## config.mk

```make
export PLATFORM = asap7
export DESIGN_NAME = sdram_write
export DESIGN_NICKNAME = d
export VERILOG_FILES = /design/src/rtl/sdram_pkg.sv /design/src/rtl/sdram_wait_cnt.sv /design/src/rtl/sdram_write.sv
export SDC_FILE = /design/constraint.sdc
export NUM_CORES = 1
export LEC_CHECK = 0
export ABC_AREA = 1
export BUFFER_PORTS_ARGS = -buffer_cell BUFx4_ASAP7_75t_R
export CORE_AREA = 1 1 10.9 11.1
export CORNER = TC
export CTS_CLUSTER_SIZE = 8
export DETAILED_ROUTE_END_ITERATION = 6
export DIE_AREA = 0 0 11.9 12.1
export MAX_ROUTING_LAYER = M5
export PLACE_DENSITY = 0.79
export SLEW_MARGIN = 20
export SYNTH_ARGS = -nofsm -noshare
export SYNTH_HDL_FRONTEND = slang
export SYNTH_HIERARCHICAL = 1
export SYNTH_MINIMUM_KEEP_SIZE = 0
export SYNTH_SLANG_ARGS = --single-unit
```

## constraint.sdc

```tcl
# times in ps, capacitances in fF
create_clock -name sys_clk -period 520 [get_ports sys_clk]
set_clock_uncertainty 15 [all_clocks]
set_input_delay 52 -clock sys_clk [delete_from_list [all_inputs] [get_ports sys_clk]]
set_output_delay 52 -clock sys_clk [all_outputs]
set_load 0.5 [all_outputs]
```

## src/rtl/sdram_pkg.sv

```systemverilog
// Shared SDRAM constants: command codes, idle bus values, address layout, state encoding.
package sdram_pkg;

    localparam int unsigned CMD_W     = 4;
    localparam int unsigned BA_W      = 2;
    localparam int unsigned ADDR_W    = 11;
    localparam int unsigned DATA_W    = 32;
    localparam int unsigned ADDR_IN_W = 21;
    localparam int unsigned LEN_W     = 10;

    // {cs_n, ras_n, cas_n, we_n}
    localparam logic [CMD_W-1:0] CMD_NOP        = 4'b0111;
    localparam logic [CMD_W-1:0] CMD_ACTIVE     = 4'b0011;
    localparam logic [CMD_W-1:0] CMD_WRITE      = 4'b0100;
    localparam logic [CMD_W-1:0] CMD_BURST_STOP = 4'b0110;
    localparam logic [CMD_W-1:0] CMD_PRECHARGE  = 4'b0010;

    localparam logic [BA_W-1:0]   BA_DEFAULT     = 2'b11;
    localparam logic [ADDR_W-1:0] ADDR_DEFAULT   = 11'h7ff;
    localparam logic [ADDR_W-1:0] ADDR_ALL_BANKS = 11'h400;

    // Flat request address is {bank, row, col}
    localparam int unsigned BANK_MSB = 20;
    localparam int unsigned BANK_LSB = 19;
    localparam int unsigned ROW_MSB  = 18;
    localparam int unsigned ROW_LSB  = 8;
    localparam int unsigned COL_LSB  = 0;

    typedef enum logic [3:0] {
        WR_IDLE,
        WR_ACTIVE,
        WR_TRCD,
        WR_WRITE,
        WR_DATA,
        WR_STOP,
        WR_TWR,
        WR_PRE,
        WR_TRP,
        WR_END
    } wr_state_t;

    function automatic int unsigned max_u(input int unsigned a, input int unsigned b);
        return (a > b) ? a : b;
    endfunction

    // Bits needed to hold values 0..max_val
    function automatic int unsigned cnt_width(input int unsigned max_val);
        return (max_val < 2) ? 1 : $clog2(max_val + 1);
    endfunction

endpackage

```

## src/rtl/sdram_wait_cnt.sv

```systemverilog
// Per-state cycle counter: cleared on state change, flags when the terminal count is reached.
module sdram_wait_cnt #(
    parameter int unsigned CNT_W = 9
) (
    input  logic             sys_clk,
    input  logic             sys_rst_n,
    input  logic             clr,
    input  logic [CNT_W-1:0] tc,
    output logic             done_c
);

    logic [CNT_W-1:0] cnt;

    // Count up from zero, hold at the terminal count until the next clear
    always_ff @(posedge sys_clk or negedge sys_rst_n) begin
        if (!sys_rst_n) begin
            cnt <= '0;
        end else if (clr) begin
            cnt <= '0;
        end else if (!done_c) begin
            cnt <= cnt + CNT_W'(1);
        end
    end

    assign done_c = (cnt == tc);

endmodule

```

## src/rtl/sdram_write.sv

```systemverilog
// SDRAM write-burst engine: ACTIVE, full-page WRITE, BURST_STOP, PRECHARGE, streaming FIFO words to DQ.
module sdram_write
    import sdram_pkg::*;
#(
    parameter int unsigned TRCD_CLK = 2,
    parameter int unsigned TWR_CLK  = 2,
    parameter int unsigned TRP_CLK  = 2,
    parameter int unsigned COL_W    = 8
) (
    input  logic                 sys_clk,
    input  logic                 sys_rst_n,
    input  logic                 init_end,
    input  logic                 wr_en,
    input  logic [ADDR_IN_W-1:0] wr_addr_in,
    input  logic [LEN_W-1:0]     wr_burst_len,
    input  logic [DATA_W-1:0]    wr_data,
    output logic                 wr_ack,
    output logic                 wr_end,
    output logic [CMD_W-1:0]     wr_cmd,
    output logic [BA_W-1:0]      wr_ba,
    output logic [ADDR_W-1:0]    wr_addr,
    output logic                 wr_sdram_en,
    output logic [DATA_W-1:0]    wr_sdram_data
);

    localparam int unsigned PAGE_WORDS = 1 << COL_W;
    localparam int unsigned CNT_W =
        cnt_width(max_u(max_u(PAGE_WORDS, TRCD_CLK), max_u(TWR_CLK, TRP_CLK)));

    // Terminal counts are (cycles in state - 1); only used when the state lasts at least one cycle
    localparam logic [CNT_W-1:0] TC_TRCD = CNT_W'(TRCD_CLK - 2);
    localparam logic [CNT_W-1:0] TC_TWR  = CNT_W'(TWR_CLK - 2);
    localparam logic [CNT_W-1:0] TC_TRP  = CNT_W'(TRP_CLK - 2);

    wr_state_t              state;
    wr_state_t              state_next;
    logic [ADDR_IN_W-1:0]   addr_q;
    logic [LEN_W-1:0]       len_q;
    logic [CNT_W-1:0]       tc;
    logic                   done;
    logic                   start;

    assign start = (state == WR_IDLE) && (state_next == WR_ACTIVE);

    // State register
    always_ff @(posedge sys_clk or negedge sys_rst_n) begin
        if (!sys_rst_n) begin
            state <= WR_IDLE;
        end else begin
            state <= state_next;
        end
    end

    // Capture address and length for the whole burst; a zero length is treated as one word
    always_ff @(posedge sys_clk or negedge sys_rst_n) begin
        if (!sys_rst_n) begin
            addr_q <= '0;
            len_q  <= '0;
        end else if (start) begin
            addr_q <= wr_addr_in;
            len_q  <= (wr_burst_len == '0) ? LEN_W'(1) : wr_burst_len;
        end
    end

    sdram_wait_cnt #(
        .CNT_W (CNT_W)
    ) u_wait_cnt (
        .sys_clk   (sys_clk),
        .sys_rst_n (sys_rst_n),
        .clr       (state_next != state),
        .tc        (tc),
        .done_c    (done)
    );

    // Next state and command/address decode
    always_comb begin
        state_next = state;
        tc         = '0;
        wr_cmd     = CMD_NOP;
        wr_ba      = BA_DEFAULT;
        wr_addr    = ADDR_DEFAULT;
        wr_end     = 1'b0;
        case (state)
            WR_IDLE: begin
                if (init_end && wr_en) begin
                    state_next = WR_ACTIVE;
                end
            end
            WR_ACTIVE: begin
                wr_cmd     = CMD_ACTIVE;
                wr_ba      = addr_q[BANK_MSB:BANK_LSB];
                wr_addr    = addr_q[ROW_MSB:ROW_LSB];
                state_next = (TRCD_CLK > 1) ? WR_TRCD : WR_WRITE;
            end
            WR_TRCD: begin
                tc = TC_TRCD;
                if (done) begin
                    state_next = WR_WRITE;
                end
            end
            WR_WRITE: begin
                wr_cmd     = CMD_WRITE;
                wr_ba      = addr_q[BANK_MSB:BANK_LSB];
                wr_addr    = ADDR_W'(addr_q[COL_LSB+COL_W-1:COL_LSB]);
                state_next = (len_q > LEN_W'(1)) ? WR_DATA : WR_STOP;
            end
            WR_DATA: begin
                tc = CNT_W'(len_q - LEN_W'(2));
                if (done) begin
                    state_next = WR_STOP;
                end
            end
            WR_STOP: begin
                wr_cmd     = CMD_BURST_STOP;
                state_next = (TWR_CLK > 1) ? WR_TWR : WR_PRE;
            end
            WR_TWR: begin
                tc = TC_TWR;
                if (done) begin
                    state_next = WR_PRE;
                end
            end
            WR_PRE: begin
                wr_cmd     = CMD_PRECHARGE;
                wr_addr    = ADDR_ALL_BANKS;
                state_next = (TRP_CLK > 1) ? WR_TRP : WR_END;
            end
            WR_TRP: begin
                tc = TC_TRP;
                if (done) begin
                    state_next = WR_END;
                end
            end
            WR_END: begin
                wr_end     = 1'b1;
                state_next = WR_IDLE;
            end
            default: begin
                state_next = WR_IDLE;
            end
        endcase
    end

    // Data path: one FIFO word per cycle during WRITE and DATA
    assign wr_sdram_en   = (state == WR_WRITE) || (state == WR_DATA);
    assign wr_ack        = wr_sdram_en;
    assign wr_sdram_data = wr_sdram_en ? wr_data : '0;

endmodule

```

==> flow_summary.json, run 1 <==
{
  "worstSetupPathType": "reg -> reg",
  "die_h_um": 12.1,
  "yosys.area_share.xor_xnor": 0.0473,
  "timing.final.max_slew_violations": 0,
  "cts_buffer_depth": 2,
  "drive_gt1_frac": 0.423,
  "drtAntennaViolNets": 0,
  "synth_ff_type": "DFFASRHQNx1",
  "synth_comb_area_leader": "simple AND/OR/NAND/NOR gates",
  "io_pins": 119,
  "ir_drop_mv": 1.01,
  "fin_ws_ps": 41.1,
  "die_w_um": 11.9,
  "hold_viol_final": 0,
  "grt_overflow": 0,
  "slew_headroom": 0.398,
  "cts_tree": "done",
  "grt_max_degree": 62,
  "internal_power_mw": 0.116,
  "final_util": 0.680,
  "path_clk_slew_ps": 40,
  "syn_area_per_cell_um2": 0.134,
  "timing.rr.end": "u_wait_cnt/cnt[0]",
  "synth-adder-area-share": 0,
  "synth_seq_cells": 44,
  "core_area_um2": 98.2,
  "synthTopCellsByArea": "DFFASRHQNx1 (32%), NOR2x1 (11%), AND2x4 (8.5%)",
  "synth_compound_area_frac": 0.126,
  "endpoint": "u_wait_cnt/cnt[0]",
  "postCtsHoldBufs": 2,
  "ff2ff_path_depth": 15,
  "clock-root-buffer": "BUFx2",
  "timing.fmax_ghz": 2.09,
  "cts_sinks": 44,
  "drv_cap": 0,
  "cpPeakStageDelay_ps": 82,
  "worst_path_max_delay_cell": "DFFASRHQNx1",
  "cp.required_ps": 545,
  "critPathLaunchType": "flip-flop",
  "htree_levels": 2,
  "cpMostUsedCell": "NOR2x1",
  "cts_buffers": 5,
  "first_global_vias": 3421,
  "gp_congestion": 0.632,
  "crit_path_start": "len_q[1]",
  "r2r_setup_slack_ps": 41,
  "synthCells": 384,
  "period_minus_slack_ps": 479,
  "timing.final.crit_share": 0.921,
  "r2r-start": "len_q[1]",
  "cp-end-kind": "flip-flop",
  "drtIter0Drc": 58,
  "start_util": 0.524,
  "seq_area_frac_synth": 0.324,
  "yosys_warnings": 33,
  "gr-usage-all-layers": 0.109,
  "drc": 0,
  "hpwlAfterDp_um": 793,
  "crit_chain": "NAND2x1 > NOR2x1 > NAND2x1 > OAI21x1 > AOI21x1 > INVx1 > OAI22x1 > NOR2x1 > NAND3x1 > NOR2x1 > OAI22x1 > NAND3x1 > INVx2 > OAI21x1 > NOR2x1",
  "combPwrFrac": 0.232,
  "synth_area_um2": 51.4,
  "power.share.clock": 0.267,
  "swShare": 0.266,
  "vias": 3622,
  "place_worst_setup_slack_ps": 42.7,
  "rsz0062_at_grt": "false",
  "wirelength_um": 990,
  "cts_resized": 0,
  "area.growth.synth_to_final_pct": 29.9,
  "layout_commonest_cell": "BUFx4",
  "final_net_count": 623,
  "portBuffers": 117,
  "drtPass1Iterations": 3,
  "die_area_um2": 144,
  "yosys.area_share.simple": 0.396,
  "min-delay-start": "wr_burst_len[5]",
  "ys_types": 35,
  "holdWs_ps": 3.17,
  "power.density_nw_per_um2": 2360,
  "p_seq_frac": 0.501,
  "hp-class": "in -> reg",
  "cts_setup_buffers": 0,
  "p_sw_mw": 0.0420,
  "post_drt_via_cell_ratio": 5.76,
  "final_cell_mix": "BUFx4 (117), NOR2x1 (62), DFFASRHQNx1 (44), TIEHIx1 (44), INVx1 (38)",
  "finalSetupViolCount": 0,
  "setup_tns_ps": 0,
  "worstPathMaxFanout": 7,
  "num_antenna_cells": 0,
  "synthArstFlopShare": 1.00,
  "tightest_slew_ps": 193,
  "p_leak_nw": 63.5,
  "synth_top_area_cell": "DFFASRHQNx1",
  "synth_top_area_frac": 0.324,
  "rows": 37,
  "wl_per_cell_um": 1.57,
  "clkLatencyLatePin_ps": 56,
  "outcome": "complete, no violations",
  "critPathArrivalTime_ps": 504,
  "grt_pass1_wl_um": 1580
}
cell usage after synthesis, types with 2 or more instances:
library cell   n
NOR2x1        62
DFFASRHQNx1   44
INVx1         38
AO21x1        35
AND2x4        30
NAND2x1       30
AND3x1        15
OR3x1         15
AOI21x1       13
BUFx6f        11
XOR2x2        11
AND2x2        10
NAND3x1        9
NAND2x2        7
OA21x2         6
BUFx3          5
NOR2x2         5
OAI21x1        5
BUFx2          4
OAI22x1        4
BUFx12f        3
NOR3x1         3
INVx2          2
INVx3          2
OR2x2          2
TIEHIx1        2
XNOR2x1        2
XNOR2x2        2
how the worst min path moves through the flow:
| stage | end | slack [ps] | cells past startpoint |
|---|---|---|---|
| floorplan | addr_q[0] | 16 | 0 |
| global placement | len_q[0] | 60 | 2 |
| detailed placement | len_q[0] | 59 | 2 |
| CTS | addr_q[1] | 0.009 | 2 |
| global route | len_q[2] | -0.2 | 2 |
| finish | len_q[5] | 3 | 2 |
layout make-up:
| class | instances | area (um2) |
|---|---|---|
| fillers | 535 | 31.4 |
| multi-input cells | 269 | 29.2 |
| flip-flops and latches | 44 | 16.7 |
| repair buffers | 147 | 14.2 |
| well taps | 74 | 2.16 |
| inverters | 44 | 2.13 |
| tie cells | 45 | 1.97 |
| clock buffers | 5 | 0.365 |
| clock inverters | 1 | 0.0729 |
logic make-up (layout without fill, tap and decap cells):
kind of cell | count (synthesis) | count (layout)
xor+xnor | 15 | 15
buf+inv | 68 | 197
other cells | 3 | 45
flops | 44 | 44
simple gates | 190 | 190
compound gates | 64 | 64
critical path, delay by kind of cell (launching register included):
kind,cells,cell delay [ps]
AO/OA/AOI/OAI,5,94
AND/OR/NAND/NOR,8,217
buffers and inverters,2,53
flip-flops,1,82
flip-flops by register name, summed over array words and instances, names as in the netlist:
signal and cells:
addr_q 21, len_q 10, state 4, u_wait_cnt/cnt 9
power by group through the flow:
stage	sequential, mW	combinational, mW	clock [mW]
floorplan	0.0821	0.0100	0
global placement	0.0821	0.0330	0
detailed placement	0.0821	0.0332	0
CTS	0.0790	0.0335	0.0426
global route	0.0790	0.0383	0.0458
finish	0.0791	0.0365	0.0420
routing by layer:
layer / vias up / wire, um / track usage
M6: 0 / 0 / -
M5: 0 / 40 / 0.0264
M1: 1484 / - / -
M3: 228 / 460 / 0.161
M7: - / 0 / -
M4: 46 / 115 / 0.0299
M2: 1864 / 374 / 0.196
metrics by stage:
step / power [mW] / cell area, um2 / cells
2_1_floorplan: 0.0921 / 53.3 / 426
3_3_place_gp: 0.115 / 64.3 / 595
3_5_place_dp: 0.115 / 64.3 / 595
4_1_cts: 0.155 / 64.9 / 603
5_1_grt: 0.163 / 66.8 / 629
6_report: 0.158 / 66.8 / 629
Note: power is estimated with default switching activity, not from simulation.
==> inputs of run 2 (changes only) <==
CORE_AREA = 1 1 13.7 8.9   (was 1 1 10.9 11.1)
DIE_AREA = 0 0 14.7 9.9   (was 0 0 11.9 12.1)
==> run 2 against run 1 <==
Largest cell class unchanged; die area grew 1.1%; critical path depth is the same; largest power group unchanged; critical endpoint is now u_wait_cnt/cnt[5]; highest routed layer unchanged; first-iteration DRC count grew 84%.
==> flow_summary.json, run 2 (synthesized netlist as in run 1, its figures left out) <==
{
  "post_drt_via_cell_ratio": 6.23,
  "min-delay-start": "wr_burst_len[3]",
  "die_h_um": 9.90,
  "final_net_count": 623,
  "power.density_nw_per_um2": 2620,
  "register_area_um2": 16.7,
  "outcome": "complete, no violations",
  "critPathLaunchType": "flip-flop",
  "timing.rr.end": "u_wait_cnt/cnt[5]",
  "cts_buffer_depth": 2,
  "multiInputGateArea_um2": 29.2,
  "worstSetupPathType": "reg -> reg",
  "die_w_um": 14.7,
  "r2r_setup_slack_ps": 64,
  "drc": 0,
  "area.growth.synth_to_final_pct": 29.5,
  "die_area_um2": 146,
  "timing.fmax_ghz": 2.19,
  "drive_gt1_frac": 0.425,
  "final_cell_mix": "BUFx4 (122), NOR2x1 (62), DFFASRHQNx1 (44), TIEHIx1 (44), INVx1 (38)",
  "timing.final.max_slew_violations": 0,
  "period_minus_slack_ps": 456,
  "gr-usage-all-layers": 0.122,
  "hpwlAfterDp_um": 888,
  "drv_cap": 0,
  "cp.required_ps": 547,
  "first_global_vias": 3493,
  "drtAntennaViolNets": 0,
  "portBuffers": 117,
  "hold_viol_final": 0,
  "grt_pass1_wl_um": 1730,
  "largest-register": "addr_q",
  "drtPass1Iterations": 4,
  "grt_overflow": 0,
  "hold_depth": 2,
  "largest_reg_flops": 21,
  "cts_buffers": 5,
  "worstPathMaxFanout": 7,
  "p_leak_nw": 64.2,
  "grt_max_degree": 45,
  "ff2ff_path_depth": 15,
  "crit_chain": "NAND2x1 > NOR2x1 > NAND2x1 > OAI21x1 > AOI21x1 > INVx1 > OAI22x1 > NOR2x1 > NAND3x1 > NOR2x1 > OAI22x1 > NAND3x1 > INVx2 > NAND2x1 > NAND2x1",
  "cts_resized": 0,
  "rsz0062_at_grt": "false",
  "rows": 28,
  "gp_congestion": 0.574,
  "cp.depth": 15,
  "finalSetupViolCount": 0,
  "critPathArrivalTime_ps": 484,
  "crit_family": "simple AND/OR/NAND/NOR gates",
  "path_clk_slew_ps": 28,
  "r2r-start": "len_q[1]",
  "timing.final.crit_share": 0.878,
  "io_pins": 119,
  "cts_tree": "done",
  "worst_path_max_delay_cell": "DFFASRHQNx1",
  "num_antenna_cells": 0,
  "hp-class": "in -> reg",
  "hold-path-endpoint": "len_q[3]",
  "clkLatencyLatePin_ps": 60,
  "slew_headroom": 0.550,
  "cp.buffers_inverters": 2,
  "vias": 3816,
  "start_util": 0.538,
  "biggestRegsByFlops": "addr_q x21, len_q x10, u_wait_cnt/cnt x9",
  "tightest_slew_ps": 144,
  "cpMostUsedCell": "NAND2x1",
  "ir_drop_mv": 0.903,
  "layout_commonest_cell": "BUFx4",
  "cts_sinks": 44,
  "cpPeakStageDelay_ps": 82,
  "clock-root-buffer": "BUFx4",
  "setup_tns_ps": 0,
  "drtIter0Drc": 107,
  "wirelength_um": 1110,
  "cp-end-kind": "flip-flop",
  "n_fill_cell": 529,
  "wl_per_cell_um": 1.82,
  "cts_setup_buffers": 0,
  "core_area_um2": 95.5,
  "placedInstanceArea_um2": 63.9,
  "htree_levels": 2,
  "final_area_um2": 66.6
}
==> run 2: cell count changes in the layout (fill, tap and decap cells not counted), sizes merged <==
cell,previous run,this run
INV,45,47
==> run 2: through the flow <==
| step | cells | hold slack [ps] | worst slack, ps | power, mW | utilization |
|---|---|---|---|---|---|
| after global routing | 613 | 0.0149 | 45.7 | 0.179 | 0.697 |
| final | 613 | 2.37 | 63.6 | 0.174 | 0.697 |
| after global placement | 578 | 59.5 | 78.7 | 0.115 | 0.668 |
| after floorplan | 426 | 15.8 | 77.9 | 0.0921 | - |
| after CTS | 592 | 0.0572 | 63.9 | 0.172 | 0.681 |
| after detailed placement | 578 | 58.5 | 66.9 | 0.115 | 0.668 |
==> run 2: area by class of cell <==
type                       instances  share of cell area
clock buffer                       5             0.00766
clock inverter                     3             0.00416
inverter                          44              0.0320
multi-input combinational        269               0.439
sequential                        44               0.250
tap                               56              0.0245
tie                               45              0.0295
timing repair buffer             147               0.213
==> run 2: what timing repair did <==
action                                  4_1_cts  5_1_grt
hold buffers                                  6       21
endpoints found under the hold margin        49       21
endpoints found under the setup margin        0        0
==> run 2: worst max path at each step <==
stage	from	end
after global routing	len_q[1]	u_wait_cnt/cnt[5]
after detailed placement	len_q[1]	u_wait_cnt/cnt[5]
after floorplan	len_q[1]	u_wait_cnt/cnt[0]
final	len_q[1]	u_wait_cnt/cnt[5]
after global placement	len_q[1]	u_wait_cnt/cnt[0]
after CTS	len_q[1]	u_wait_cnt/cnt[0]
==> run 2: metal layers <==
layer	track usage	up-vias	wire length, um
M1	-	1486	-
M2	0.242	2018	458
M3	0.158	271	458
M4	0.0382	41	158
M5	0.0226	0	38
M6	-	0	0
M7	-	-	0
==> run 2: report_power, final <==
| part | leakage, nW | internal, mW | switching (mW) | total, mW |
|---|---|---|---|---|
| registers | 8.62 | 0.0793 | 0 | 0.0794 |
| logic | 54.6 | 0.0257 | 0.0109 | 0.0367 |
| clock network | 0.929 | 0.0206 | 0.0378 | 0.0584 |
| total | 64.2 | 0.126 | 0.0487 | 0.174 |
==> inputs of run 3 (changes only) <==
ABC_AREA = not set   (was 1)
PLACE_DENSITY = 0.78   (was 0.79)
==> run 3 against run 2 <==
Routed wire length grew 8.6%; register-to-register slack worse by 30 ps; synthesized area decreased by 2.9%; count of clock-buffer cells in the layout grew 1; critical path depth fell by 4; via count grew 13%; sequential power grew to 2.5 times the previous value; fmax down 6.1%.
==> flow_summary.json, run 3 <==
{
  "yosysMostFrequentCell": "DFFASRHQNx1",
  "ys_types": 37,
  "drv_cap": 0,
  "io_pins": 119,
  "top_usage_layer": "M2",
  "grt_overflow": 0,
  "timing.fmax_ghz": 2.06,
  "synth_seq_cells": 44,
  "wl_per_cell_um": 2.12,
  "drtIter0Drc": 160,
  "clock-root-buffer": "BUFx4",
  "first_global_vias": 3779,
  "vias": 4316,
  "final_cell_mix": "BUFx4 (122), DFFASRHQNx1 (44), TIEHIx1 (44)",
  "wirelength_um": 1210,
  "r2r_setup_slack_ps": 34,
  "core_area_um2": 95.5,
  "synthArstFlopShare": 1.00,
  "synthTopCellsByCount": "DFFASRHQNx1 (44), OA211x2 (33), AOI21x1 (29), AO21x1 (26), INVx1 (26)",
  "power.density_nw_per_um2": 12000,
  "critPathArrivalTime_ps": 525,
  "hold_viol_final": 0,
  "htree_levels": 2,
  "synth_ff_type": "DFFASRHQNx1",
  "portBuffers": 117,
  "cts_buffer_depth": 2,
  "biggestRegsByFlops": "addr_q x21, len_q x10, u_wait_cnt/cnt x9",
  "timing.final.crit_share": 0.935,
  "use_m4": 0.0292,
  "outcome": "complete, no violations",
  "setup_tns_ps": 0,
  "largest-register": "addr_q",
  "num_antenna_cells": 0,
  "drive_gt1_frac": 0.465,
  "die_w_um": 14.7,
  "worstSetupPathType": "reg -> reg",
  "drtAntennaViolNets": 0,
  "die_h_um": 9.90,
  "cts_setup_buffers": 0,
  "drtPass1Iterations": 4,
  "area.growth.synth_to_final_pct": 26.5,
  "seq_area_frac_synth": 0.334,
  "worst_path_max_delay_cell": "DFFASRHQNx1",
  "rsz0062_at_grt": "false",
  "use_m3": 0.180,
  "crit_path_start": "len_q[5]",
  "cp-end-kind": "flip-flop",
  "cp.required_ps": 559,
  "endpoint": "u_wait_cnt/cnt[8]",
  "synthCells": 378,
  "r2r-start": "len_q[5]",
  "period_minus_slack_ps": 486,
  "ir_drop_mv": 3.45,
  "crit_chain": "AND5x1 > XNOR2x2 > AND2x2 > XOR2x2 > AND4x1 > AND4x1 > AND2x2 > AO221x1 > INVx1 > OA211x2 > OR4x1",
  "tightest_slew_ps": 192,
  "cts_tree": "done",
  "timing.final.max_slew_violations": 0,
  "worstPathMaxFanout": 12,
  "die_area_um2": 146,
  "cts_buffers": 5,
  "yosys_warnings": 33,
  "synthTopCellsByArea": "DFFASRHQNx1 (33%), OA211x2 (7.7%), AOI21x1 (6.8%)",
  "synth_top_area_cell": "DFFASRHQNx1",
  "m2_usage": 0.252,
  "p_leak_nw": 54.8,
  "finalPower_mw": 0.759,
  "syn_area_per_cell_um2": 0.132,
  "hpwlAfterDp_um": 902,
  "cpPeakStageDelay_ps": 76,
  "synth_top_area_frac": 0.334,
  "drc": 0,
  "ff2ff_path_depth": 11,
  "synth_area_um2": 49.9,
  "grt_pass1_wl_um": 1890,
  "gr-usage-all-layers": 0.129,
  "layout_commonest_cell": "BUFx4",
  "largest_reg_flops": 21,
  "path_clk_slew_ps": 29,
  "start_util": 0.523,
  "critPathLaunchType": "flip-flop",
  "post_drt_via_cell_ratio": 7.55,
  "timing.rr.end": "u_wait_cnt/cnt[8]",
  "finalSetupViolCount": 0,
  "final_net_count": 582,
  "crit_family": "simple AND/OR/NAND/NOR gates",
  "cp.depth": 11,
  "rows": 28,
  "cts_sinks": 44,
  "gp_congestion": 0.578,
  "clkLatencyLatePin_ps": 59,
  "hp-class": "in -> async",
  "cp.buffers_inverters": 1,
  "slew_headroom": 0.400,
  "grt_max_degree": 45
}
run 3: cell count changes in the layout (fill, tap and decap cells not counted), sizes merged, moves of 9 or more:
| cell | before | now |
|---|---|---|
| AND4 | 0 | 14 |
| AO21 | 36 | 51 |
| OA211 | 0 | 33 |
| AND5 | 0 | 9 |
| OR4 | 0 | 12 |
| INV | 47 | 29 |
| AOI21 | 13 | 29 |
| AND2 | 40 | 15 |
| NOR2 | 67 | 12 |
| BUF | 152 | 136 |
| NAND2 | 37 | 16 |
run 3: timing repair:
action | CTS | global route
endpoints found under the hold margin | 36 | 0
hold buffers | 1 | 0
resized for setup | 0 | 0
run 3: power breakdown:
group / internal (mW) / switching, mW
Clock: 0.0260 / 0.0364
Sequential: 0.157 / 0.0444
Combinational: 0.246 / 0.249
run 3: area by class of cell:
| cell class | count | area, um2 |
|---|---|---|
| Tap cell | 56 | 1.63 |
| Sequential cell | 44 | 16.7 |
| Clock buffer | 6 | 0.685 |
| Timing Repair Buffer | 130 | 13.1 |
| Fill cell | 502 | 32.4 |
| Clock inverter | 2 | 0.175 |
| Tie cell | 45 | 1.97 |
| Inverter | 27 | 1.20 |
| Multi-Input combinational cell | 262 | 27.8 |
run 3: worst reg2reg max path: cells and delay by family (launching register included):
family / cells / stage delay [ps]
flip-flops: 1 / 76
buffers and inverters: 1 / 34
AND/OR/NAND/NOR: 6 / 198
XOR/XNOR: 2 / 78
AO/OA/AOI/OAI: 2 / 81
run 3: kinds of logic (layout without fill, tap and decap cells):
group	after synthesis	in the layout	share of synthesized area
compound gates	134	134	0.295
simple gates	116	116	0.223
buf+inv	69	165	0.107
flops	44	44	0.334
xor+xnor	12	12	0.0386
other cells	3	45	0.00263
run 3: worst min path at each step:
stage	start	endpoint	depth (start not counted)
6_report	sys_rst_n	addr_q[8]	2
5_1_grt	wr_addr_in[0]	addr_q[0]	2
4_1_cts	wr_addr_in[0]	addr_q[0]	2
3_5_place_dp	len_q[0]	len_q[0]	1
3_3_place_gp	len_q[0]	len_q[0]	1
2_1_floorplan	sys_rst_n	addr_q[0]	0
run 3: per-stage QoR:
step,util,std cells,instance area (um2),setup WS [ps],hold WS (ps)
2_1_floorplan,-,420,51.8,4.95,15.8
3_3_place_gp,0.652,563,62.2,49.7,42.8
3_5_place_dp,0.652,563,62.2,41.8,43.6
4_1_cts,0.661,572,63.2,36.7,2.82
5_1_grt,0.661,572,63.2,24.8,0.932
6_report,0.661,572,63.2,34.0,2.80
run 3: per-layer routing:
layer	vias to the layer above	wire length, um
M6	0	0
M4	51	168
M1	1586	-
M5	0	31
M7	-	0
M2	2337	470
M3	342	539
